===== src/rtl/rv32_pkg.sv =====
`default_nettype none
// ============================================================================
//  Module      : rv32_pkg
//  Description : Shared RV32 fetch-side types, sizes and default vectors.
//  Revision    : 1.0 - initial release
// ============================================================================
package rv32_pkg;

    localparam int XLEN       = 32;
    localparam int INSN_BYTES = 4;

    localparam logic [XLEN-1:0] DEF_RESET_PC = 32'h0000_0000;
    localparam logic [XLEN-1:0] DEF_TRAP_VEC = 32'h0000_0100;

    typedef enum logic [1:0] {
        ST_RUN   = 2'd0,
        ST_REDIR = 2'd1,
        ST_TRAP  = 2'd2
    } fetch_state_e;

    // JALR clears bit 0 of rs1+imm; branches are PC-relative.
    function automatic logic [XLEN-1:0] redirect_target(
        input logic            jalr,
        input logic [XLEN-1:0] pc,
        input logic [XLEN-1:0] off,
        input logic [XLEN-1:0] jalr_tgt
    );
        if (jalr) begin
            return {jalr_tgt[XLEN-1:1], 1'b0};
        end
        return pc + off;
    endfunction

endpackage
`default_nettype wire


===== src/rtl/sat_counter.sv =====
`default_nettype none
// ============================================================================
//  Module      : sat_counter
//  Description : Up-counter that sticks at all-ones instead of wrapping.
//  Revision    : 1.0 - initial release
// ============================================================================
module sat_counter #(
    parameter int CNT_W = 16
) (
    input  logic             clk,
    input  logic             rst_n,
    input  logic             i_inc,
    output logic [CNT_W-1:0] o_count
);

    logic [CNT_W-1:0] cnt_q;
    logic [CNT_W-1:0] cnt_d;

    always_comb begin
        cnt_d = cnt_q;
        if (i_inc && (cnt_q != {CNT_W{1'b1}})) begin
            cnt_d = cnt_q + CNT_W'(1);
        end
    end

    always_ff @(posedge clk) begin
        if (!rst_n) begin
            cnt_q <= '0;
        end else begin
            cnt_q <= cnt_d;
        end
    end

    assign o_count = cnt_q;

endmodule
`default_nettype wire


===== src/rtl/fetch_redirect_ctrl.sv =====
`default_nettype none
// ============================================================================
//  Module      : fetch_redirect_ctrl
//  Description : Fetch PC sequencer with imem valid/ready handshake, EX-stage
//                redirect handling, IF/ID flush and misaligned-target trap.
//  Revision    : 1.0 - initial release
// ============================================================================
module fetch_redirect_ctrl
    import rv32_pkg::*;
#(
    parameter logic [31:0] RESET_PC = DEF_RESET_PC,
    parameter logic [31:0] TRAP_VEC = DEF_TRAP_VEC,
    parameter int          CNT_W    = 16
) (
    input  logic             clk,
    input  logic             rst_n,
    input  logic             ex_valid,
    input  logic [31:0]      ex_pc,
    input  logic [31:0]      ex_branch_off,
    input  logic             ex_jalr,
    input  logic [31:0]      ex_jalr_tgt,
    input  logic             stall_in,
    input  logic             imem_req_ready,
    output logic             imem_req_valid,
    output logic [31:0]      imem_req_addr,
    output logic             flush_if,
    output logic             flush_id,
    output logic             misalign_trap,
    output logic [31:0]      trap_tval,
    output logic [CNT_W-1:0] redirect_cnt
);

    fetch_state_e state_q, state_d;
    logic [31:0]  pc_q, pc_d;
    logic         pending_q, pending_d;
    logic         flush_q, flush_d;
    logic         trap_q, trap_d;
    logic [31:0]  tval_q, tval_d;

    logic [31:0]  tgt;
    logic [31:0]  seq_pc;
    logic         redirect;
    logic         misaligned;
    logic         req_valid;
    logic         cnt_inc;

    assign tgt        = redirect_target(ex_jalr, ex_pc, ex_branch_off, ex_jalr_tgt);
    assign seq_pc     = ex_pc + 32'(INSN_BYTES);
    assign redirect   = ex_valid && (tgt != seq_pc);
    assign misaligned = (tgt[1:0] != 2'b00);

    // Stall only gates raising valid; an outstanding request keeps it high.
    assign req_valid  = (state_q == ST_RUN) && (pending_q || !stall_in);

    always_comb begin
        state_d   = ST_RUN;
        pc_d      = pc_q;
        pending_d = pending_q;
        flush_d   = 1'b0;
        trap_d    = 1'b0;
        tval_d    = tval_q;
        cnt_inc   = 1'b0;

        if (redirect) begin
            // Redirect overrides any same-cycle accept and any bubble state.
            flush_d   = 1'b1;
            pending_d = 1'b0;
            if (misaligned) begin
                state_d = ST_TRAP;
                pc_d    = TRAP_VEC;
                trap_d  = 1'b1;
                tval_d  = tgt;
            end else begin
                state_d = ST_REDIR;
                pc_d    = tgt;
                cnt_inc = 1'b1;
            end
        end else begin
            case (state_q)
                ST_RUN: begin
                    if (req_valid && imem_req_ready) begin
                        pc_d      = pc_q + 32'(INSN_BYTES);
                        pending_d = 1'b0;
                    end else if (req_valid) begin
                        pending_d = 1'b1;
                    end
                end
                default: begin
                    pending_d = 1'b0;
                end
            endcase
        end
    end

    always_ff @(posedge clk) begin
        if (!rst_n) begin
            state_q   <= ST_RUN;
            pc_q      <= RESET_PC;
            pending_q <= 1'b0;
            flush_q   <= 1'b0;
            trap_q    <= 1'b0;
            tval_q    <= '0;
        end else begin
            state_q   <= state_d;
            pc_q      <= pc_d;
            pending_q <= pending_d;
            flush_q   <= flush_d;
            trap_q    <= trap_d;
            tval_q    <= tval_d;
        end
    end

    sat_counter #(
        .CNT_W (CNT_W)
    ) u_redirect_cnt (
        .clk     (clk),
        .rst_n   (rst_n),
        .i_inc   (cnt_inc),
        .o_count (redirect_cnt)
    );

    assign imem_req_valid = req_valid;
    assign imem_req_addr  = pc_q;
    assign flush_if       = flush_q;
    assign flush_id       = flush_q;
    assign misalign_trap  = trap_q;
    assign trap_tval      = tval_q;

endmodule
`default_nettype wire

===== config.mk =====
export PLATFORM = ihp-sg13g2
export DESIGN_NAME = fetch_redirect_ctrl
export DESIGN_NICKNAME = d
export VERILOG_FILES = /design/src/rtl/rv32_pkg.sv /design/src/rtl/sat_counter.sv /design/src/rtl/fetch_redirect_ctrl.sv
export SDC_FILE = /design/constraint.sdc
export NUM_CORES = 1
export LEC_CHECK = 0
export ABC_AREA = 1
export BUFFER_PORTS_ARGS = -buffer_cell sg13g2_buf_2
export CELL_PAD_IN_SITES_DETAIL_PLACEMENT = 1
export CELL_PAD_IN_SITES_GLOBAL_PLACEMENT = 2
export CORE_AREA = 25 25 212 234
export CTS_CLUSTER_SIZE = 5
export DETAILED_ROUTE_END_ITERATION = 12
export DIE_AREA = 0 0 237 259
export PLACE_DENSITY_LB_ADDON = 0.1
export SYNTH_ARGS = -nofsm -noshare
export SYNTH_HDL_FRONTEND = slang
export SYNTH_SLANG_ARGS = --single-unit

===== constraint.sdc =====
create_clock -name clk -period 11.3 [get_ports clk]
set_clock_uncertainty 0.2 [all_clocks]
set_input_delay 1.13 -clock clk [delete_from_list [all_inputs] [get_ports clk]]
set_output_delay 1.13 -clock clk [all_outputs]
set_load 0.02 [all_outputs]

Word level (Yosys, flattened, before mapping)
Index checks and enable logic that the tools add are counted.

operators by class
  bitwise operators = 2
  mux-type cells = 12
  reduce and logical (&&, ||, !) cells = 14
  equal/unequal tests = 2
  add/sub/neg operators = 4

operators with widths
  kind                   count
  $mux 32                6
  $add 32x3->32 const B  2
  $add 32x32->32         1
  $ne 32x32->1           1
  $add 16x1->16 const B  1
  $ne 16x16->1 const B   1
  $reduce_and 2->1       3
  $reduce_bool 2->1      3
  $mux 1                 5
  $logic_and 1x1->1      4
  $reduce_or 4->1        1
  $logic_not 2->1        1
  $mux 2                 1
  $not 1->1              2
  $logic_not 1->1        1
  $logic_or 1x1->1       1

storage, ports and cells
  bits of input ports = 102
  register bits = 85
  output and inout port bits = 84
  logic and storage cells = 41

Depth between registers and ports, before layout
Gate-level depths: netlist (run 1).

  depth after elaboration = 7
  gate-level depth with buffers = 48
  mapped depth without buffers = 47

By module
A second synthesis (run 1) with hierarchy kept.

second synthesis, totals
  cells, all modules = 1136
  area, all modules = 13597.1 um^2

modules (own cells, without submodules)
  module               times used  cells each  area each (um^2)
  fetch_redirect_ctrl  1           1019        11929.7
  sat_counter          1           117         1667.4

Worst setup path after synthesis (run 1)
Ideal clock, no wire load.

  path type = input port to flip-flop
  start = input port ex_pc[2]
  end = register tval_q[11], in the netlist trap_tval[11]
  path slack = 6913 ps
  data required time = 10971 ps
  setup time = 129 ps
  arrival time = 4059 ps
  buffers on the path = 2
  stages on the path = 45
  cells stage by stage = nand2_2 > nor2_2 > nand2_2 > nor2_2 > inv_1 > nor2_2 > inv_1 > nor2_2 > inv_2 > nor3_2 > nand2_2 > nor2_2 > inv_1 > nor2_2 > inv_2 > nor3_2 > nand2_2 > nor2_2 > [... 9 more ...] > nor3_2 > nand2_2 > nor2_2 > inv_2 > nor3_2 > xnor2_1 > inv_1 > nand3_1 > nand2_1 > nor2b_2 > nand2_2 > nand2_2 > nor2_2 > buf_8 > inv_8 > buf_8 > nor2b_1 > nor3_2

between the ends
  word-level cells in the longest chain between the ends = 5
  elaborated cells between the ends (all ways) = 6
  classes of those cells = add/sub: 2; eq/ne: 1; mux: 1; reduce/logical: 2

RTL lines
  item                               line                        source
  from (decl)                        fetch_redirect_ctrl.sv:18   input logic [31:0] ex_pc,
  $add 32x32->32                     rv32_pkg.sv:31              return pc + off;
  $mux 32                            rv32_pkg.sv:31
  $ne 32x32->1                       fetch_redirect_ctrl.sv:49   assign redirect = ex_valid && (tgt != seq_pc);
  $logic_and 1x1->1                  fetch_redirect_ctrl.sv:49
  $reduce_and 2->1 (no source line)  n/a
  to (signal assigned)               fetch_redirect_ctrl.sv:109  tval_q <= tval_d;
  to (decl)                          fetch_redirect_ctrl.sv:38   logic [31:0] tval_q, tval_d;

Several ways; a longest one is shown, not always the timed one.
A chain may end at the register's enable or synchronous reset.

Final worst setup path (run 1)
  start = input port ex_pc[2]
  end = register tval_q[13], in the netlist trap_tval[13]

The elaborated chain is that of the path after synthesis.

==> summary.md, run 1 <==
| Metric | Value |
|---|---|
| Final core occ | `43.5%` |
| WL Metal4 | `194 um` |
| Post-CTS setup buffers | `0` |
| Achievable Freq | `0.185 GHz` |
| Pre-antenna DRT Iters | `4` |
| Ys Warns | `1` |
| Psw | `0.221 mW` |
| Area leader, netlist | `dfrbpq_1` |
| Antenna viol nets, final | `0` |
| Comb pwr share | `19.3%` |
| Largest net degree at the start of global routing | `17` |
| Ranking of synthesized cells by area | `dfrbpq_1 29%, nand2_1 13%, nor2_1 9.5%` |
| Worst-Skew Late Latency | `300 ps` |
| Vias in the first global route | `8153` |
| Detailed Place HPWL | `29800 um` |
| Period utilisation layout | `47.7%` |
| Worst setup SP type | `primary input` |
| Pwr Total | `0.923 mW` |
| Buffers added on ports | `182` |
| Hold Buf Count CTS | `0` |
| CP max-delay cell | `buf_1` |
| R2r setup slk | `7430 ps` |
| Starting Density | `36.0%` |
| Total routed wirelength | `34800 um` |
| Drt wl/cell | `23.5 um` |
| CP required | `11270 ps` |
| Clock Power Share | `34.6%` |
| Fin. Hold Viols | `0` |
| Crit path kind | `primary input to flip-flop` |
| Status | `finished with violations` |
| Critical Path Fanout Max | `8` |
| Mapped Area | `0.0137 mm2` |
| RSZ-0062 raised after global routing | `no` |
| CTS Root Cell | `buf_8` |
| Remaining design rule violation count | `0` |
| Max-slew headroom | `88.0%` |
| Seq pwr share | `46.1%` |
| H-tree depth | `4` |
| Post-Syn Instances | `1181` |
| Die Width | `237 um` |
| Arr. time, crit path | `5360 ps` |
| Top cells by count, synth | `248 x nand2_1, 180 x nor2_1, 145 x inv_1` |
| Area share of the largest cell type after synthesis | `29.3%` |
| Initial antenna violation count | `0` |
| Cell internal pwr | `0.700 mW` |
| Core Region | `0.0380 mm2` |
| Syn-to-layout area delta | `20.9%` |
| Layout cell share with drive strength beyond 1 | `18.9%` |
| Worst-Margin Slew | `301 ps` |
| Syn_area_per_cell | `11.6 um2` |
| Tap Count | `0` |
| Violated checks | `fanout limit` |
| TNS Setup | `0 ps` |
| Final GP Congestion | `0.515` |
| Routed length on Metal2 | `19100 um` |
| TritonCTS Buffers | `17` |
| DRT iter0 DRCs | `288` |
| First-pass GRT wire length | `53300 um` |
| MaxCap Viol Count | `0` |
| WL Metal3 | `15500 um` |
| # diodes | `0` |
| Top cell by count, worst path | `nor2_2` |
| Gates resized, CTS repair | `0` |
| Slew Viols, Final | `0` |
| Pwr per Cell Area | `55.7 mW/mm2` |
| Vias | `7420` |
| Leakage | `1250 nW` |
| Detailed-route vias per instance | `5.01` |
| Sequential share of the synthesized area | `29.3%` |
| Net Sw Frac | `24.0%` |
| Critical path endpoint category | `flip-flop` |
| Most common cell in the netlist | `nand2_1` |
| Minimum clock period | `5400 ps` |
| CTS sink cnt | `82` |
| Final net count | `1572` |
| Total grt overflow | `0` |
| Clock tree buffer depth | `2` |
| Maximum vdd drop | `0.827 mV` |
| # IOs | `186` |
| Final Setup Violations | `0` |
| CTS tree | `done` |
| GRT Resource Usage Total | `7.57%` |
| # rows | `54` |
| Die height | `259 um` |
| Hold WC Path Type | `flip-flop to flip-flop` |
| Max incr delay on CP | `230 ps` |
| Post-synth cell types | `31` |
| Ys flop type | `dfrbpq_1` |
| Dpl cells | `1451` |
| Clock-pin slew on the worst setup and hold paths | `30 ps` |
| Synthesized flop and latch total | `82` |
| Die ar. | `0.0614 mm2` |
| Final Non-Filler Cells | `1482` |
| Max-fanout violation count | `1` |
-- area by class of cell --
| type | count | area, um2 |
|---|---|---|
| Fill cell | 2985 | 21500 |
| Multi-Input combinational cell | 900 | 8230 |
| Sequential cell | 82 | 4020 |
| Timing Repair Buffer | 232 | 2010 |
| Inverter | 153 | 862 |
| Clock buffer | 17 | 749 |
| Tie cell | 84 | 610 |
| Clock inverter | 14 | 76.2 |
-- layer usage --
layer	vias to the layer above	share of wire, %	GRT usage, %
Metal2	3158	55	18.4
Metal3	23	45	12.5
Metal4	2	0.56	0
Metal1	4237	-	-
Metal5	-	0.011	0
-- worst paths after layout --
path / from / to / depth (start not counted)
min: u_redirect_cnt.o_count[15] / u_redirect_cnt.o_count[15] / 2
max: ex_pc[2] / trap_tval[13] / 47
max reg2reg: imem_req_addr[2] / imem_req_addr[31] / 41
min reg2reg: u_redirect_cnt.o_count[15] / u_redirect_cnt.o_count[15] / 2
-- power by group through the flow --
stage	sequential (mW)	clock [mW]	combinational [mW]
floorplan	0.438	0	0.114
global placement	0.428	0	0.178
finish	0.425	0.320	0.178
global route	0.427	0.338	0.202
detailed placement	0.429	0	0.180
CTS	0.426	0.326	0.181
-- kinds of logic (layout without fill, tap and decap cells) --
family / after synthesis / count (layout) / synth area share [%]
and+or+nand+nor: 676 / 676 / 41.4
buffers and inverters: 197 / 416 / 10.5
AOI/OAI and AO/OA: 129 / 129 / 8.63
xor gates and xnor gates: 94 / 94 / 9.97
DFF: 82 / 82 / 29.3
other: 2 / 84 / 0.106
muxes: 1 / 1 / 0.133
-- flip-flops by register name (all words and copies together), names as in the netlist --
signal / cells
pending_q: 1
state_q: 2
flush_id: 1
u_redirect_cnt.o_count: 16
imem_req_addr: 30
trap_tval: 32
-- cells in the final DEF (no fill, tap or decap), drive strengths merged --
cell type and count:
o21ai 38, a21o 3, tielo 2, dfrbpq 82, nor2b 24, and2 7
nand2 270, buf 249, xnor2 79, nand3 88, tiehi 82, inv 167
nand3b 3, nor2 200, nand4 4, a21oi 88, mux2 1, nor3 41
nand2b 38, xor2 15, nor4 1
-- critical path: cells and delay by family --
family	cells	cell delay, ps
xor gates and xnor gates	1	150
buffers and inverters	16	1400
and+or+nand+nor	30	2700
-- through the flow --
stage | instance area [um2] | hold WS, ps | setup WS, ps
after floorplan | 14300 | 131 | 6910
after global placement | 15700 | 88.9 | 5540
after detailed placement | 15700 | 85.9 | 5480
after CTS | 16600 | 95.2 | 5790
after global routing | 16600 | 123 | 5220
final | 16600 | 95.6 | 5900
Power figures use the tool's default switching activity.
==> run 2: changes to the inputs <==
CORE_AREA = 25 25 221 243   (was 25 25 212 234)
DIE_AREA = 0 0 246 268   (was 0 0 237 259)
clock period = 5.5 ns   (was 11.3 ns; I/O delays follow)
==> run 2 against run 1 <==
  * Setup slack lost 5000 ps
  * Critical endpoint is now trap_tval[18]
  * Clock power rose by 100%
  * The run still ends with fanout limit unresolved
  * Non-clock buffer count increased by 1
==> summary.md, run 2 (synthesis results as in run 1) <==
| Metric | Value |
|---|---|
| TNS Setup | `0 ps` |
| CTS sink cnt | `82` |
| CP required | `5470 ps` |
| Pwr per Cell Area | `114 mW/mm2` |
| Detailed-route vias per instance | `5.02` |
| Tap Count | `0` |
| H-tree depth | `4` |
| # rows | `57` |
| Family with the most delay on the worst path | `simple AND/OR/NAND/NOR gates` |
| Vias in the first global route | `8274` |
| Die Width | `246 um` |
| CTS Root Cell | `buf_8` |
| CP max-delay cell | `nor2_2` |
| Leakage | `1510 nW` |
| Critical Path Fanout Max | `8` |
| Largest net degree at the start of global routing | `17` |
| Final net count | `1573` |
| Final Setup Violations | `0` |
| Initial antenna violation count | `0` |
| Remaining design rule violation count | `0` |
| Fin. Hold Viols | `0` |
| Violated checks | `fanout limit` |
| Syn-to-layout area delta | `21.0%` |
| Worst setup SP type | `primary input` |
| Period utilisation layout | `83.5%` |
| Gates resized, CTS repair | `0` |
| TritonCTS Buffers | `17` |
| Worst-Skew Late Latency | `310 ps` |
| Max reg flops | `32` |
| Max incr delay on CP | `290 ps` |
| CTS tree | `done` |
| MaxCap Viol Count | `0` |
| Clock-pin slew on the worst setup and hold paths | `30 ps` |
| Critical path endpoint category | `flip-flop` |
| Achievable Freq | `0.218 GHz` |
| Arr. time, crit path | `4560 ps` |
| Final Non-Filler Cells | `1483` |
| Top cell by count, worst path | `nor2_2` |
| Core Region | `0.0421 mm2` |
| Clock tree buffer depth | `2` |
| Final GP Congestion | `0.504` |
| Max-fanout violation count | `1` |
| Commonest non-fill, non-tap cell in the layout | `nand2_1` |
| Total routed wirelength | `35300 um` |
| # diodes | `0` |
| Dpl cells | `1452` |
| Drt wl/cell | `23.8 um` |
| Post-CTS setup buffers | `0` |
| Pre-antenna DRT Iters | `4` |
| Buf/Inv on CP | `14` |
| RSZ-0062 raised after global routing | `no` |
| # IOs | `186` |
| Crit path kind | `primary input to flip-flop` |
| Die ar. | `0.0659 mm2` |
| Vias | `7443` |
| Minimum clock period | `4590 ps` |
| Hold WC Path Type | `flip-flop to flip-flop` |
| DRT iter0 DRCs | `206` |
| Most frequent cells in the layout | `248 x nand2_1, 183 x buf_2, 180 x nor2_1` |
| Antenna viol nets, final | `0` |
| Layout cell share with drive strength beyond 1 | `18.9%` |
| Total grt overflow | `0` |
| First-pass GRT wire length | `54700 um` |
| Maximum vdd drop | `2.81 mV` |
| Buffers added on ports | `182` |
| Pwr Total | `1.89 mW` |
| Hold Buf Count CTS | `0` |
| GRT Resource Usage Total | `7.09%` |
| Detailed Place HPWL | `30400 um` |
| Status | `finished with violations` |
| Max-slew headroom | `87.6%` |
| Starting Density | `32.5%` |
| Worst-Margin Slew | `310 ps` |
| Slew Viols, Final | `0` |
| Die height | `268 um` |
==> run 2: cell count changes in the layout (fill, tap and decap cells not counted) <==
cell / delta
buf_2: +1
==> run 2: report_power, final <==
| group | switching (mW) | internal [mW] | total (mW) |
|---|---|---|---|
| registers | 0.0185 | 0.856 | 0.874 |
| logic | 0.226 | 0.140 | 0.366 |
| clock network | 0.205 | 0.443 | 0.650 |
==> run 2: per-stage QoR <==
| stage | hold WS [ps] | instance area (um2) | utilization (%) | worst slack, ps |
|---|---|---|---|---|
| after floorplan | 131 | 14300 | - | 1690 |
| after global placement | 88.3 | 15700 | 37.4 | 500 |
| after detailed placement | 97.0 | 15700 | 37.4 | 461 |
| after CTS | 105 | 16600 | 39.4 | 776 |
| after global routing | 125 | 16600 | 39.4 | 297 |
| final | 105 | 16600 | 39.4 | 909 |
==> run 2: worst paths after layout <==
check | start | endpoint | slack (ps) | cells after the start
worst max-delay path | ex_pc[2] | trap_tval[18] | 910 | 45
worst min-delay path | u_redirect_cnt.o_count[15] | u_redirect_cnt.o_count[15] | 110 | 2
worst max register to register | imem_req_addr[2] | imem_req_addr[31] | 1520 | 41
worst min register to register | u_redirect_cnt.o_count[15] | u_redirect_cnt.o_count[15] | 110 | 2
==> run 2: cell type report <==
class                      instances  area [um2]
clock buffer                      17         749
clock inverter                    14        76.2
fill                            3295       25500
inverter                         153         862
multi-input combinational        900        8230
sequential                        82        4020
tie                               84         610
timing repair buffer             233        2020
==> run 2: worst register-to-register path: cells and delay by family, from the launching register on <==
family	cells	stage delay [ps]
AOI/OAI and AO/OA	2	120
and+or+nand+nor	29	2720
xor gates and xnor gates	1	100
buffers and inverters	9	490
DFF	1	240
==> run 2: routing by layer <==
metal	track usage, %	routed length [um]	vias up
Metal1	-	-	4230
Metal2	17.1	19100	3203
Metal3	11.8	16100	10
Metal4	0	87	0
Metal5	0	0	-
==> run 3: changes to the inputs <==
CORE_AREA = 25 25 230 254   (was 25 25 221 243)
DIE_AREA = 0 0 255 279   (was 0 0 246 268)
clock period = 3.9 ns   (was 5.5 ns; I/O delays follow)
==> run 3 against run 2 <==
  * The run still ends with fanout limit unresolved
  * Core utilization increased by 2.5 points
  * Clock power grew 42%
  * First-iteration DRC count increased by 32%
  * Total power increased by 51%
  * Largest power group unchanged
  * Highest routed layer is now Metal5
==> summary.md, run 3 (synthesis results as in run 1) <==
| Metric | Value |
|---|---|
| Period utilisation layout | `98.5%` |
| Worst-Skew Late Latency | `300 ps` |
| Final net count | `1774` |
| # IOs | `186` |
| Pwr per Cell Area | `147 mW/mm2` |
| Final GP Congestion | `0.525` |
| Syn-to-layout area delta | `41.9%` |
| Family with the most delay on the worst path | `simple AND/OR/NAND/NOR gates` |
| Achievable Freq | `0.260 GHz` |
| Top cell by count, worst path | `nand2_2` |
| Fin. Hold Viols | `0` |
| Critical Path Fanout Max | `5` |
| Clock-pin slew on the worst setup and hold paths | `30 ps` |
| Buf/Inv on CP | `6` |
| Final Non-Filler Cells | `1684` |
| CTS Root Cell | `buf_8` |
| Hold Buf Count CTS | `0` |
| Hold WC Path Type | `flip-flop to flip-flop` |
| Antenna viol nets, final | `0` |
| Crit path kind | `primary input to flip-flop` |
| Initial antenna violation count | `0` |
| Final Setup Violations | `0` |
| Worst setup SP type | `primary input` |
| Max-slew headroom | `87.6%` |
| Layout cell share with drive strength beyond 1 | `25.9%` |
| Starting Density | `29.5%` |
| Max-fanout violation count | `1` |
| Total routed wirelength | `38400 um` |
| # diodes | `0` |
| Most frequent cells in the layout | `217 x nand2_1, 209 x buf_1, 188 x buf_2` |
| Minimum clock period | `3840 ps` |
| Tap Count | `0` |
| Status | `finished with violations` |
| Buffers added on ports | `182` |
| Pre-antenna DRT Iters | `4` |
| Largest net degree at the start of global routing | `17` |
| # rows | `60` |
| MaxCap Viol Count | `0` |
| First-pass GRT wire length | `59000 um` |
| GRT Resource Usage Total | `7.13%` |
| Dpl cells | `1597` |
| Die ar. | `0.0711 mm2` |
| DRT iter0 DRCs | `271` |
| Critical path endpoint category | `flip-flop` |
| RSZ-0062 raised after global routing | `yes` |
| Detailed Place HPWL | `32000 um` |
| Commonest non-fill, non-tap cell in the layout | `nand2_1` |
| Violated checks | `fanout limit` |
| Die height | `279 um` |
| Reg-to-Reg Start | `imem_req_addr[3]` |
| Clock tree buffer depth | `2` |
| Hold_sp | `u_redirect_cnt.o_count[15]` |
| TritonCTS Buffers | `17` |
| Worst-Margin Slew | `312 ps` |
| Vias in the first global route | `8907` |
| Detailed-route vias per instance | `4.83` |
| Drt wl/cell | `22.8 um` |
| H-tree depth | `4` |
| Arr. time, crit path | `3820 ps` |
| Leakage | `1630 nW` |
| Max incr delay on CP | `160 ps` |
| Final core occ | `41.9%` |
| CTS sink cnt | `82` |
| CP max-delay cell | `o21ai_1` |
| CTS tree | `done` |
| Max reg flops | `32` |
| Vias | `8135` |
| CP required | `3880 ps` |
| Die Width | `255 um` |
| Remaining design rule violation count | `0` |
| Total grt overflow | `0` |
| Crit. Startpoint | `ex_pc[0]` |
| Slew Viols, Final | `0` |
| Core Region | `0.0464 mm2` |
| Maximum vdd drop | `5.40 mV` |
run 3: worst paths after layout:
| check | depth (start not counted) | slack (ps) | endpoint |
|---|---|---|---|
| setup reg to reg | 41 | 130 | imem_req_addr[31] |
| hold reg to reg | 2 | 100 | u_redirect_cnt.o_count[15] |
| hold / removal | 2 | 100 | u_redirect_cnt.o_count[15] |
| setup / recovery | 46 | 60 | imem_req_addr[24] |
run 3: area by class of cell:
type                            count  area [um2]
Multi-Input combinational cell    900        8690
Sequential cell                    82        4020
Tie cell                           84         610
Timing Repair Buffer              434        4390
Inverter                          153         889
Fill cell                        3579       27000
Clock buffer                       17         749
Clock inverter                     14        76.2
run 3: timing repair:
action | in CTS | in global routing
endpoints found under the setup margin | 77 | 82
gates resized for setup | 36 | 126
pin swaps | 20 | 65
setup buffers | 37 | 29
run 3: layer usage:
metal / global-route usage, % / vias up / routed length, um
Metal4: 0.172 / 2 / 489
Metal2: 17.8 / 3445 / 21100
Metal5: 0 / - / 12
Metal3: 11.3 / 49 / 16800
Metal1: - / 4639 / -
run 3: stage by stage:
stage | total power [mW] | setup WS (ps) | hold WS [ps] | setup TNS [ps] | area [um2]
floorplan | 1.60 | 253 | 131 | 0 | 14300
global placement | 1.83 | -326 | 89.2 | -21360 | 17100
detailed placement | 1.84 | -431 | 93.2 | -29290 | 17100
CTS | 2.81 | -3.30 | 101 | -3.30 | 18300
global route | 3.00 | -370 | 117 | -22270 | 19400
finish | 2.85 | 59.7 | 97.1 | 0 | 19400
run 3: where the power goes:
group	internal, mW	switching (mW)	total (mW)
logic	0.318	0.373	0.691
clock network	0.624	0.297	0.922
registers	1.21	0.0285	1.24
total	2.15	0.698	2.85
run 3: tightest hold or removal path: stages, from the launching register on:
cell      delay [ps]
dfrbpq_1         190
a21oi_2           40
nor2_1            30
